<file path="src/rtl/sorted_display.sv">
// Sorted-value display driver: captures four 4-bit sorted elements on the
// rising edge of sorting_done and multiplexes them onto a 4-digit,
// active-low, common-anode 7-segment display. Elements read ascending
// from left to right. The shared decimal point flashes after each capture.
//
// Scan sequence: ctr counts 0..REFRESH_DIV-1. Each wrap of ctr advances
// idx by one, modulo 4. Digit idx shows element idx on anode an[3-idx].
// The anodes stay blank while ctr is 0 or 1, so the old digit is off
// before the new digit is driven.
//
// The seg, dp and an outputs are registered. Each one lags the scan and
// capture state by one clock.
module sorted_display #(
    parameter int REFRESH_DIV  = 100000,
    parameter int FLASH_CYCLES = 50000000
) (
    input  logic        clk,
    input  logic        rst,
    input  logic [15:0] nums_in,
    input  logic        sorting_done,
    output logic [6:0]  seg,
    output logic        dp,
    output logic [3:0]  an,
    output logic        valid
);

    localparam int CW = (REFRESH_DIV > 1) ? $clog2(REFRESH_DIV) : 1;
    localparam int FW = $clog2(FLASH_CYCLES + 1);

    localparam logic [CW-1:0] CTR_LAST   = CW'(REFRESH_DIV - 1);
    localparam logic [CW-1:0] CTR_ONE    = CW'(1);
    localparam logic [FW-1:0] FLASH_LOAD = FW'(FLASH_CYCLES);

    localparam logic [6:0] SEG_BLANK = 7'b1111111;
    localparam logic [6:0] SEG_DASH  = 7'b0111111;
    localparam logic [6:0] SEG_ERR   = 7'b0000110;

    // Segment encoding of one element, active-low {g,f,e,d,c,b,a}.
    // Values above 9 are shown as 'E'.
    function automatic logic [6:0] seg_encode(input logic [3:0] v);
        case (v)
            4'd0:    seg_encode = 7'b1000000;
            4'd1:    seg_encode = 7'b1111001;
            4'd2:    seg_encode = 7'b0100100;
            4'd3:    seg_encode = 7'b0110000;
            4'd4:    seg_encode = 7'b0011001;
            4'd5:    seg_encode = 7'b0010010;
            4'd6:    seg_encode = 7'b0000010;
            4'd7:    seg_encode = 7'b1111000;
            4'd8:    seg_encode = 7'b0000000;
            4'd9:    seg_encode = 7'b0010000;
            default: seg_encode = SEG_ERR;
        endcase
    endfunction

    logic          done_q;
    logic          capture;
    logic [15:0]   disp_q;
    logic          valid_q;
    logic [FW-1:0] flash_q;
    logic [CW-1:0] ctr_q;
    logic [1:0]    idx_q;

    logic [3:0]    digit;
    logic          blank;
    logic [6:0]    seg_nxt;
    logic [3:0]    an_nxt;
    logic          dp_nxt;

    // A capture happens only on the rising edge of the upstream done level.
    assign capture = sorting_done & ~done_q;

    // Delay sorting_done by one clock to detect its rising edge.
    always_ff @(posedge clk or negedge rst) begin
        if (!rst) begin
            done_q <= 1'b0;
        end else begin
            done_q <= sorting_done;
        end
    end

    // Latch the sorted values on a capture and (re)start the dp flash.
    // Otherwise the flash counter decrements and saturates at 0.
    always_ff @(posedge clk or negedge rst) begin
        if (!rst) begin
            disp_q  <= '0;
            valid_q <= 1'b0;
            flash_q <= '0;
        end else if (capture) begin
            disp_q  <= nums_in;
            valid_q <= 1'b1;
            flash_q <= FLASH_LOAD;
        end else if (flash_q != '0) begin
            flash_q <= flash_q - FW'(1);
        end
    end

    // Free-running scan counter. Each wrap advances the digit index.
    // Captures do not affect this counter.
    always_ff @(posedge clk or negedge rst) begin
        if (!rst) begin
            ctr_q <= '0;
            idx_q <= 2'd0;
        end else if (ctr_q == CTR_LAST) begin
            ctr_q <= '0;
            idx_q <= idx_q + 2'd1;
        end else begin
            ctr_q <= ctr_q + CW'(1);
        end
    end

    // Decode the current scan slot into the next seg/dp/an values.
    always_comb begin
        digit   = disp_q[{idx_q, 2'b00} +: 4];
        blank   = (ctr_q == '0) || (ctr_q == CTR_ONE);
        seg_nxt = valid_q ? seg_encode(digit) : SEG_DASH;
        an_nxt  = 4'b1111;
        if (!blank) begin
            an_nxt = ~(4'b1000 >> idx_q);
        end
        dp_nxt  = (flash_q == '0);
    end

    // Register the display outputs. Reset forces everything dark at once.
    always_ff @(posedge clk or negedge rst) begin
        if (!rst) begin
            seg <= SEG_BLANK;
            dp  <= 1'b1;
            an  <= 4'b1111;
        end else begin
            seg <= seg_nxt;
            dp  <= dp_nxt;
            an  <= an_nxt;
        end
    end

    assign valid = valid_q;

endmodule

</file>
<file path="config.mk">
export PLATFORM = ihp-sg13g2
export DESIGN_NAME = sorted_display
export DESIGN_NICKNAME = d
export VERILOG_FILES = /design/src/rtl/sorted_display.sv
export SDC_FILE = /design/constraint.sdc
export NUM_CORES = 1
export LEC_CHECK = 0
export BUFFER_PORTS_ARGS = -buffer_cell sg13g2_buf_2
export CAP_MARGIN = 40
export CELL_PAD_IN_SITES_DETAIL_PLACEMENT = 1
export CELL_PAD_IN_SITES_GLOBAL_PLACEMENT = 1
export CORE_MARGIN = 25
export CORE_UTILIZATION = 44
export DETAILED_ROUTE_END_ITERATION = 7
export PLACE_DENSITY_LB_ADDON = 0.1
export SLEW_MARGIN = 20
export SYNTH_ARGS = -nofsm -noshare
export SYNTH_HDL_FRONTEND = slang
export SYNTH_SLANG_ARGS = --single-unit
export TNS_END_PERCENT = 30
</file>
<file path="constraint.sdc">
create_clock -name clk -period 1.6 [get_ports clk]
set_clock_uncertainty 0.15 [all_clocks]
set_input_delay 0.16 -clock clk [delete_from_list [all_inputs] [get_ports clk]]
set_output_delay 0.16 -clock clk [all_outputs]
set_load 0.02 [all_outputs]
</file>
=== Yosys cells after proc, flatten, opt, wreduce, memory -nomap -nowiden ===
Memory sizes are Yosys's and may differ from the RTL's.
Index checks and enable logic that the tools add are counted.

* Register bits: 75
* Bits in latches: 0
* Memory bits (writable): 0
* Bits in read-only memories: 112
* Bits of input ports: 19
* Output and inout port bits: 13
* Word-level logic and storage cells: 30
* Memories kept: 1

* Add/sub/neg operators: 3
* $mul: 0
* Divide/modulo/power cells: 0
* Magnitude comparators: 0
* Equal/unequal tests: 2
* Shifts and indexed selects: 2
* Mux-type cells: 5
* Bitwise gates (word level): 3
* Reduce and logical (&&, ||, !) cells: 5

{| class="wikitable"
|+ Memory list
! memory !! words !! bits a word !! rd ports !! clocked after memory_dff !! write ports !! line !! RTL
|-
| (no name shown) || 16 || 7 || 1 || 0 || 0 || 41 || <nowiki>case (v)</nowiki>
|}

{| class="wikitable"
|+ Operators by type and width
! cell !! count
|-
| 2-to-1 mux 26 bit || 2
|-
| logical NOT 26 bit || 1
|-
| nonzero test 26 bit || 1
|-
| subtractor 26 x 1 -> 26 bit (second input constant) || 1
|-
| adder 17 x 1 -> 17 bit (second input constant) || 1
|-
| equality test 17 x 1 -> 1 bit (second input constant) || 1
|-
| equality test 17 bit (second input constant) || 1
|-
| logical NOT 17 bit || 1
|-
| 2-to-1 mux 17 bit || 1
|-
| indexed part select 16 x 5 -> 4 bit || 1
|-
| 2-to-1 mux 7 bit || 1
|-
| 2-to-1 mux 4 bit || 1
|-
| NOT 4 bit || 1
|-
| >> shifter 4 x 2 -> 4 bit (first input constant) || 1
|-
| adder 2 x 1 -> 2 bit (second input constant) || 1
|-
| nonzero test 2 bit || 1
|-
| AND 1 bit || 1
|-
| logical OR 1 bit || 1
|-
| NOT 1 bit || 1
|}

=== Logic depth before layout (Yosys ltp) ===
Gate-level depths: netlist of run 1.

* Depth after elaboration: 3
* Depth in mapped cells: 7
* Gate-level depth less buffers: 6

=== Least setup slack after synthesis of run 1 ===
OpenSTA, ideal clock, no wires.

* Kind: register to register
* Start: register flash_q[7]
* End: register flash_q[17]
* Library setup time: 0.122 ns
* Data arrival time: 1.273 ns
* Required time: 1.328 ns
* Slack: 0.055 ns
* Cell stages (with the launch flop): 6
* Path buffers: 0
* Clock period less this slack: 1.545 ns
* Path through: dfrbpq_1 > nor4_2 > nand4_1 > nor3_2 > or3_1 > mux2_1

* Cells in the longest elaborated chain, start to end: 3
* Elaborated cells between the ends (all ways): 5
* Those cells by class: add/sub: 1; mux: 2; reduce/logical: 2

{| class="wikitable"
|+ Ends and longest elaborated chain
! what !! line !! RTL
|-
| start: declaration || 60 || <nowiki>logic [FW-1:0] flash_q;</nowiki>
|-
| start signal: assignment || 94 || <nowiki>flash_q <= flash_q - FW'(1);</nowiki>
|-
| subtractor 26 x 1 -> 26 bit || 94 ||
|-
| 2-to-1 mux 26 bit || 93 || <nowiki>end else if (flash_q != '0) begin</nowiki>
|-
| 2-to-1 mux 26 bit || 89 || <nowiki>end else if (capture) begin</nowiki>
|}

Parallel ways exist; a longest one is shown, timed or not. The select of a mux whose other input is x is not followed.
A chain may end at the register's enable or synchronous reset.

=== Worst setup path after layout of run 1 ===
* Start: register flash_q[11]
* End: register flash_q[2]

* Cells in the longest elaborated chain, start to end: 2

{| class="wikitable"
|+ Ends and longest elaborated chain
! what !! line
|-
| nonzero test 26 bit || 93
|-
| nonzero test 2 bit (no source line) || --
|}

Every way passes these cells.

==> metrics.cfg, run 1 <==
[timing]
tns_ns=0
tightest_slew_ns=0.292
maxSlewViolCount=0
finalSetupViolations=0
drv_fanout=1
fin_crit_sh_pct=94.2
worst_slack_ns=0.0935
fin_crit_ns=1.51
hold_viol_final=0
relSlewSlack_pct=88.4
whs_ns=0.146
fmax_mhz=664
rsz0062_at_grt=false

[routing]
via_per_inst=6.21
ant_nets=0
wl_mm=11.0
first_pass_iters=4
drt-initial-drc-count=115
drc_errors=0
wl_per_cell_microns=26.1
vias=2621

[worst_setup_path]
end_kind=flop
crit_arrival_ns=1.57
ff2ff_path_depth=7
rr_startpoint=flash_q[11]
r2r_slack_ns=0.09
cp_max_fo=8
path_class=flop to flop
critPathRequiredTime_ns=1.67
start_kind=flop
worstReg2RegEnd=flash_q[2]

[clocking]
insertion_delay_ns=0.33
cts_tree=built
numCtsBuffers=17
numClockSinks=75
htreeDepth=4
clk_pin_slew_ns=0.03
cts-root-buf=buf_4
cts_buffer_depth=2

[yosys]
ys_ff_latch=75
yosysSeqAreaShare_pct=58.1
synth_fp_nets=340
synth.distinct_cells=33
syn_area_per_cell_sq_um=19.7
synthesis.area_sq_um=6320
syn-instance-count=321
yosysWarnings=1
synth_flop_cell=dfrbpq_1

[finish]
layout-drive-gt1-share_pct=16.6
antennaDiodeCount=0
n_fill_cell=860
final_cell_mix=74 x dfrbpq_1, 39 x buf_2, 27 x buf_1, 26 x inv_1, 25 x nor2_1
layout.nets=438
finalInstanceArea_sq_um=7600
final_util_pct=54.5
layout_commonest_cell=dfrbpq_1
area_growth_pct=20.3

[grt]
grt_pass1_vias=2932
grt_max_degree=17
antenna_found_initial=0
grt_pass1_wl_mm=18.2
overflow=0
grt_usage_pct=5.54

[place]
hpwl_mm=8.21
placed_area_sq_um=6850
place_congestion=0.511
pre_cts_slack_ns=0.0686
portBuffers=31

[die]
core_area_sq_um=13900
ios=32
dieWidth_microns=170
fp.dieArea_sq_um=28800
die_h_microns=170
initial_core_util_pct=45.3
taps=0
num_rows=31

[status]
status=finished, violations left
violations=fanout limit

[worst_hold_path]
hold_depth=1
hold_start=ctr_q[13]
hp-class=flop to flop
hold_end=ctr_q[13]

[pwr]
power.density_nw_per_um2=607
p_leak_uw=0.413
irDropWorstVdd_v=0.0102

[job]
maxCapViolCount=0

==> power by group <==
part           total (uW)  switching [uW]  internal, uW
Clock                1260             501           762
Combinational         549             280           268
Sequential           2810            80.6          2720
Total                4620             862          3760
==> per-layer routing <==
layer   global-route usage (%)  wire length (microns)
Metal2                    13.9                   6060
Metal3                    8.85                   4930
Metal4                       0                     33
Metal5                       0                      0
==> kinds of logic after synthesis <==
logic type,after synthesis,share of synthesized area [%]
AO/OA/AOI/OAI,41,6.09
XOR/XNOR,22,5.05
buffers and inverters,31,3.01
flip-flops,75,58.1
multiplexers,26,8.73
AND/OR/NAND/NOR,126,19.0
==> worst max-delay path, stage by stage, from the launching register on <==
cell and delay [ns]:
dfrbpq_1 0.20, or4_1 0.23, or4_1 0.25, nor3_2 0.18, buf_2 0.13, inv_4 0.05
nand2_2 0.05, mux2_1 0.15
==> repair_timing <==
item / in CTS / in global routing
setup endpoints to repair: 0 / 8
hold buffers: 18 / 0
endpoints found under the hold margin: 22 / 0
resized for setup: 0 / 2
setup buffers: 0 / 5
==> flip-flops by register name (all words and copies together) (netlist names) <==
name and flops:
flash_q 26, ctr_q 17, disp_q 16, seg 7, an 4, idx_q 2, done_q 1, dp 1
valid 1
==> how the worst max path moves through the flow <==
stage | from | to | depth (start not counted) | slack [ns]
2_1_floorplan | flash_q[7] | flash_q[17] | 5 | 0.05
3_3_place_gp | flash_q[7] | flash_q[13] | 6 | 0.11
3_5_place_dp | flash_q[11] | flash_q[3] | 6 | 0.07
4_1_cts | flash_q[11] | flash_q[5] | 6 | 0.07
5_1_grt | flash_q[9] | flash_q[2] | 8 | 0.003
6_report | flash_q[11] | flash_q[2] | 7 | 0.09
==> per-stage QoR <==
stage	total power [uW]	std cells
CTS	4660	417
global placement	3330	377
detailed placement	3350	377
global route	4810	422
floorplan	3150	321
finish	4620	422
==> synth_stat cells, types with 2 or more instances <==
library cell | instances | share of area [%]
inv_1 | 21 | 1.8
a21oi_1 | 14 | 2.0
nor4_1 | 7 | 1.2
nor2b_1 | 3 | 0.43
buf_1 | 9 | 1.0
xor2_1 | 11 | 2.5
nor3_1 | 9 | 1.3
o21ai_1 | 23 | 3.3
xnor2_1 | 11 | 2.5
nor4_2 | 2 | 0.69
or3_1 | 3 | 0.60
nand4_1 | 4 | 0.69
nand2_1 | 18 | 2.1
or4_1 | 4 | 0.92
or2_1 | 5 | 0.72
mux2_1 | 22 | 6.3
or4_2 | 2 | 0.52
mux4_1 | 4 | 2.4
nand3_1 | 16 | 2.3
nor2_1 | 25 | 2.9
nand2b_1 | 13 | 1.9
and2_1 | 5 | 0.72
dfrbpq_1 | 75 | 58
and4_1 | 2 | 0.46
a21o_1 | 3 | 0.60
and3_1 | 3 | 0.60
==> cell type report <==
cell class	count	area [sq um]	area share (%)
inverter	22	125	1.65
timing repair buffer	88	929	12.2
multi-input combinational	215	2450	32.3
clock buffer	17	392	5.15
sequential	75	3680	48.3
clock inverter	5	27.2	0.358
(Power assumes the default switching activity.)
==> run 2: changes to the inputs <==
Settings changed: REMOVE_ABC_BUFFERS set to 1.
==> run 2 against run 1 <==
Net effect:
- the run still ends with fanout limit unresolved
- sequential power about the same
- wire length down 3.4%
- first-iteration DRC count down 29%
- global-route usage down 0.093 points
- critical path depth unchanged
- via count down 3.7%
- clock-buffer cell count unchanged
- clock power about the same
- critical path type unchanged
- largest cell class unchanged
- largest power group unchanged
==> metrics.cfg, run 2 (synthesis gave the netlist of run 1 again) <==
[timing]
hold_viol_final=0  ; unchanged
drv_fanout=1  ; unchanged
fin_crit_sh_pct=95.0  ; +0.81 points
worst_slack_ns=0.0806  ; -0.0129 ns
maxSlewViolCount=0  ; unchanged
relSlewSlack_pct=89.9  ; +1.5 points
tightest_slew_ns=0.253  ; -0.0388 ns
fmax_mhz=658  ; -0.85%
finalSetupViolations=0  ; unchanged
rsz0062_at_grt=true
fin_crit_ns=1.52  ; +0.0129 ns

[routing]
vias=2524  ; -3.7%
ant_nets=0  ; unchanged
drc_errors=0  ; unchanged
drt-initial-drc-count=82  ; -29%
wl_per_cell_microns=25.4  ; -2.9%
first_pass_iters=4  ; unchanged
wl_mm=10.7  ; -3.4%
via_per_inst=6.01  ; -3.2%

[finish]
final_util_pct=54.0  ; -0.48 points
largest_register=flash_q
layout.nets=436  ; -0.46%
layout-drive-gt1-share_pct=15.5  ; -1.1 points
largest_reg_flops=26  ; unchanged
layout_commonest_cell=dfrbpq_1
area_growth_pct=19.3
antennaDiodeCount=0  ; unchanged
top_regs=flash_q x26, ctr_q x17, disp_q x16
final_cell_mix=75 x dfrbpq_1, 38 x buf_2, 29 x buf_1, 26 x inv_1, 25 x nor2_1

[pwr]
seqPwrFrac_pct=61.0  ; +0.2 points
p_comb_share_pct=11.6  ; -0.3 points
p_switching_uw=852  ; -1.1%
clock_power_share_pct=27.4  ; about the same
irDropWorstVdd_v=0.00610  ; -40%
p_sw_share_pct=18.5  ; -0.15 points
internal_power_uw=3750  ; -0.18%
p_leak_uw=0.412  ; -0.24%
power.density_nw_per_um2=610  ; +0.53%

[place]
hpwl_mm=7.84  ; -4.5%
pre_cts_slack_ns=0.0863  ; +0.0177 ns
place_congestion=0.514  ; +0.57%
portBuffers=31  ; unchanged

[job]
maxCapViolCount=0  ; unchanged

[die]
initial_core_util_pct=45.3  ; unchanged
core_area_sq_um=13900  ; unchanged
ios=32  ; unchanged
fp.dieArea_sq_um=28800  ; unchanged
dieWidth_microns=170  ; unchanged
num_rows=31  ; unchanged
taps=0  ; unchanged
die_h_microns=170  ; unchanged

[clocking]
insertion_delay_ns=0.33  ; about the same
htreeDepth=4  ; unchanged
numClockSinks=75  ; unchanged
cts_tree=built
clk_pin_slew_ns=0.03  ; about the same
numCtsBuffers=17  ; unchanged
cts_buffer_depth=2  ; unchanged
cts-root-buf=buf_4

[worst_setup_path]
cp_max_fo=8  ; unchanged
r2r_slack_ns=0.08  ; about the same
start_kind=flop
end_kind=flop
critPathRequiredTime_ns=1.67  ; about the same
crit_arrival_ns=1.59  ; +0.02 ns
path_class=flop to flop

[worst_hold_path]
hp-class=flop to flop

[grt]
grt_pass1_wl_mm=18.0  ; -1.3%
grt_usage_pct=5.45  ; -0.093 points
grt_pass1_vias=2850  ; -2.8%
overflow=0  ; unchanged
antenna_found_initial=0  ; unchanged
grt_max_degree=17  ; unchanged

[status]
status=finished, violations left
violations=fanout limit

[run 2: per-stage QoR]
stage	hold WS [ns]	power, uW	TNS [ns]	std cells	area, sq um
2_1_floorplan	0.0422	3140	0	312	6250
5_1_grt	0.136	4800	-0.000194	420	7540
6_report	0.131	4600	0	420	7540
4_1_cts	0.136	4630	0	420	7530
3_5_place_dp	0.117	3330	0	380	6820
3_3_place_gp	0.114	3320	0	380	6820
[run 2: power groups by stage]
stage / Clock [uW] / Sequential, uW / Combinational (uW)
final: 1260 / 2810 / 535
after global routing: 1370 / 2820 / 601
after CTS: 1290 / 2800 / 540
after detailed placement: 0 / 2830 / 509
after global placement: 0 / 2820 / 493
after floorplan: 0 / 2810 / 330
[run 2: critical path, cell delays in order (launching register included)]
cell and delay, ns:
dfrbpq_1 0.20, or4_1 0.24, or4_1 0.26, o21ai_1 0.17, buf_2 0.16, buf_1 0.10, or2_1 0.07, a21oi_1 0.05
[run 2: area by class of cell]
type / count / area, sq um
clock inverters: 5 / 27.2
fillers: 873 / 6410
repair buffers: 86 / 864
inverters: 22 / 125
flip-flops and latches: 75 / 3670
clock buffers: 17 / 392
multi-input cells: 215 / 2450
[run 2: path summary, 6_finish.rpt]
path                             start     endpoint  cells past startpoint
min                              valid        valid                      1
min reg2reg                      valid        valid                      1
max in group asynchronous          rst    ctr_q[10]                      4
min in group asynchronous          rst   disp_q[15]                      2
max reg2reg                flash_q[11]  flash_q[10]                      7
max                        flash_q[11]  flash_q[10]                      7
[run 2: metal layers]
layer / GRT usage, % / up-vias / part of all wire, % / routed length (microns)
Metal2: 14.1 / 1134 / 56 / 6010
Metal5: 0 / - / 0 / 0
Metal4: 0 / 0 / 1.2 / 126
Metal3: 8.34 / 16 / 42 / 4510
Metal1: - / 1374 / - / -
[run 2: repair_timing]
action / CTS / global route
setup buffers: 0 / 0
hold buffers: 18 / 0
hold endpoints to repair: 22 / 0
endpoints found under the setup margin: 0 / 4
resized for setup: 0 / 1
==> run 3: changes to the inputs <==
Settings changed: CTS_CLUSTER_DIAMETER set to 60, PLACE_DENSITY set to 0.8, PLACE_DENSITY_LB_ADDON 0.1 to unset.
==> run 3 against run 2 <==
Net effect:
- the flow still finishes with violations (fanout limit)
- worst setup slack worse by 0.0014 ns
- clock power about the same
- wire length increased by 4.6%
- die area unchanged
==> metrics.cfg, run 3 (synthesis gave the netlist of run 1 again) <==
[finish]
area_growth_pct=19.3  ; unchanged
layout-drive-gt1-share_pct=15.6  ; +0.15 points
n_fill_cell=886  ; +1.5%
final_util_pct=54.0  ; unchanged
antennaDiodeCount=0  ; unchanged
largest_register=flash_q
layoutNonFillerInstCount=416  ; -0.95%
largest_reg_flops=26  ; unchanged
finalInstanceArea_sq_um=7540  ; unchanged
final_cell_mix=75 x dfrbpq_1, 36 x buf_2, 26 x inv_1, 25 x nor2_1, 25 x buf_1
top_regs=flash_q x26, ctr_q x17, disp_q x16
layout.nets=432  ; -0.92%
layout_commonest_cell=dfrbpq_1

[clocking]
numCtsBuffers=17  ; unchanged
insertion_delay_ns=0.34  ; about the same
numClockSinks=75  ; unchanged
cts_buffer_depth=2  ; unchanged
cts-root-buf=buf_4
cts_tree=built
clk_pin_slew_ns=0.03  ; about the same
htreeDepth=4  ; unchanged

[worst_setup_path]
start_kind=flop
cpLargestDelayFamily=simple AND/OR/NAND/NOR gates
rr_startpoint=flash_q[12]
cp_max_fo=6  ; -2
crit_arrival_ns=1.57  ; -0.02 ns
cp_common_cell=or4_1
cp_slowest_cell=or4_1
crit_start=flash_q[12]
crit_chain=or4_1 -> or4_1 -> nor3_2 -> buf_2 -> o21ai_1 -> a21oi_1
path_class=flop to flop
end_kind=flop
path_buf_inv=1  ; -1
critPathRequiredTime_ns=1.65  ; -0.02 ns
slowest_delay_ns=0.26  ; about the same

[routing]
first_pass_iters=5  ; +1
drc_errors=0  ; unchanged
wl_per_cell_microns=26.8  ; +5.6%
vias=2617  ; +3.7%
wl_metal2_mm=6.63  ; +10%
ant_nets=0  ; unchanged
drt-initial-drc-count=112  ; +37%
via_per_inst=6.29  ; +4.7%
wl_mm=11.1  ; +4.6%
metal4RoutedLength_microns=93  ; -26%
metal3WireLength_mm=4.42  ; -2.1%

[die]
initial_core_util_pct=45.3  ; unchanged
fp.dieArea_sq_um=28800  ; unchanged
dieWidth_microns=170  ; unchanged
die_h_microns=170  ; unchanged
num_rows=31  ; unchanged
core_area_sq_um=13900  ; unchanged
ios=32  ; unchanged
taps=0  ; unchanged

[grt]
grt_pass1_vias=2791  ; -2.1%
grt_usage_pct=5.44  ; about the same
overflow=0  ; unchanged
grt_max_degree=17  ; unchanged
antenna_found_initial=0  ; unchanged
grt_pass1_wl_mm=17.9  ; -0.56%

[job]
maxCapViolCount=0  ; unchanged

[place]
place_congestion=0.504  ; -1.9%
dp.cells=375  ; -1.3%
placed_area_sq_um=6810  ; -0.16%
portBuffers=31  ; unchanged
hpwl_mm=7.84  ; about the same
pre_cts_slack_ns=0.0325  ; -0.0538 ns

[timing]
maxSlewViolCount=0  ; unchanged
relSlewSlack_pct=82.4  ; -7.5 points
tightest_slew_ns=0.442  ; +0.189 ns
drv_fanout=1  ; unchanged
fin_crit_sh_pct=95.1  ; about the same
hold_viol_final=0  ; unchanged
finalSetupViolations=0  ; unchanged
fin_crit_ns=1.52  ; +0.00144 ns
worst_slack_ns=0.0792  ; -0.00144 ns
rsz0062_at_grt=false
tns_ns=0  ; unchanged
fmax_mhz=658  ; about the same

[status]
violations=fanout limit
status=finished, violations left

[worst_hold_path]
hold_start=valid
hp-class=flop to flop

[pwr]
irDropWorstVdd_v=0.00629  ; +3.1%
p_leak_uw=0.409  ; -0.71%
power.density_nw_per_um2=611  ; +0.15%

[run 3: final timing paths]
kind	end	slack, ns	cells past startpoint
worst max-delay path	flash_q[3]	0.08	6
worst min-delay path	valid	0.14	1
worst max register to register	flash_q[3]	0.08	6
worst min register to register	valid	0.14	1
max in group asynchronous	seg[6]	0.49	4
min in group asynchronous	flash_q[17]	0.30	2
[run 3: cell type report]
type                    instances  area (sq um)  area share, %
clock buffers                  17           392           5.20
clock inverters                 5          27.2          0.361
inverters                      22           125           1.66
multi-input cells             215          2450           32.6
flip-flops and latches         75          3670           48.7
repair buffers                 82           864           11.5
[run 3: timing repair]
| action | in CTS | in global routing |
|---|---|---|
| hold buffers | 18 | 0 |
| resized for setup | 0 | 1 |
| endpoints found under the setup margin | 0 | 11 |
| hold endpoints to repair | 23 | 0 |
| setup buffers | 0 | 1 |
[run 3: layer usage]
layer	part of all wire [%]	GRT usage, %	vias up
Metal1	-	-	1362
Metal2	60	14.8	1235
Metal3	40	7.80	20
Metal4	0.83	0	0
Metal5	0	0	-
[run 3: worst register-to-register path, stage delays in order (launching register included)]
cell	delay (ns)
dfrbpq_1	0.21
or4_1	0.25
or4_1	0.26
nor3_2	0.18
buf_2	0.17
o21ai_1	0.09
a21oi_1	0.08
[run 3: power by group]
part | total (uW) | switching [uW] | internal, uW
combinational | 532 | 272 | 260
clock | 1270 | 505 | 762
sequential | 2810 | 84.4 | 2720
total | 4610 | 862 | 3750
[run 3: metrics by stage]
| step | hold slack (ns) | power [uW] |
|---|---|---|
| after floorplan | 0.0422 | 3140 |
| after global placement | 0.114 | 3300 |
| after detailed placement | 0.114 | 3330 |
| after CTS | 0.145 | 4620 |
| after global routing | 0.147 | 4790 |
| final | 0.145 | 4610 |
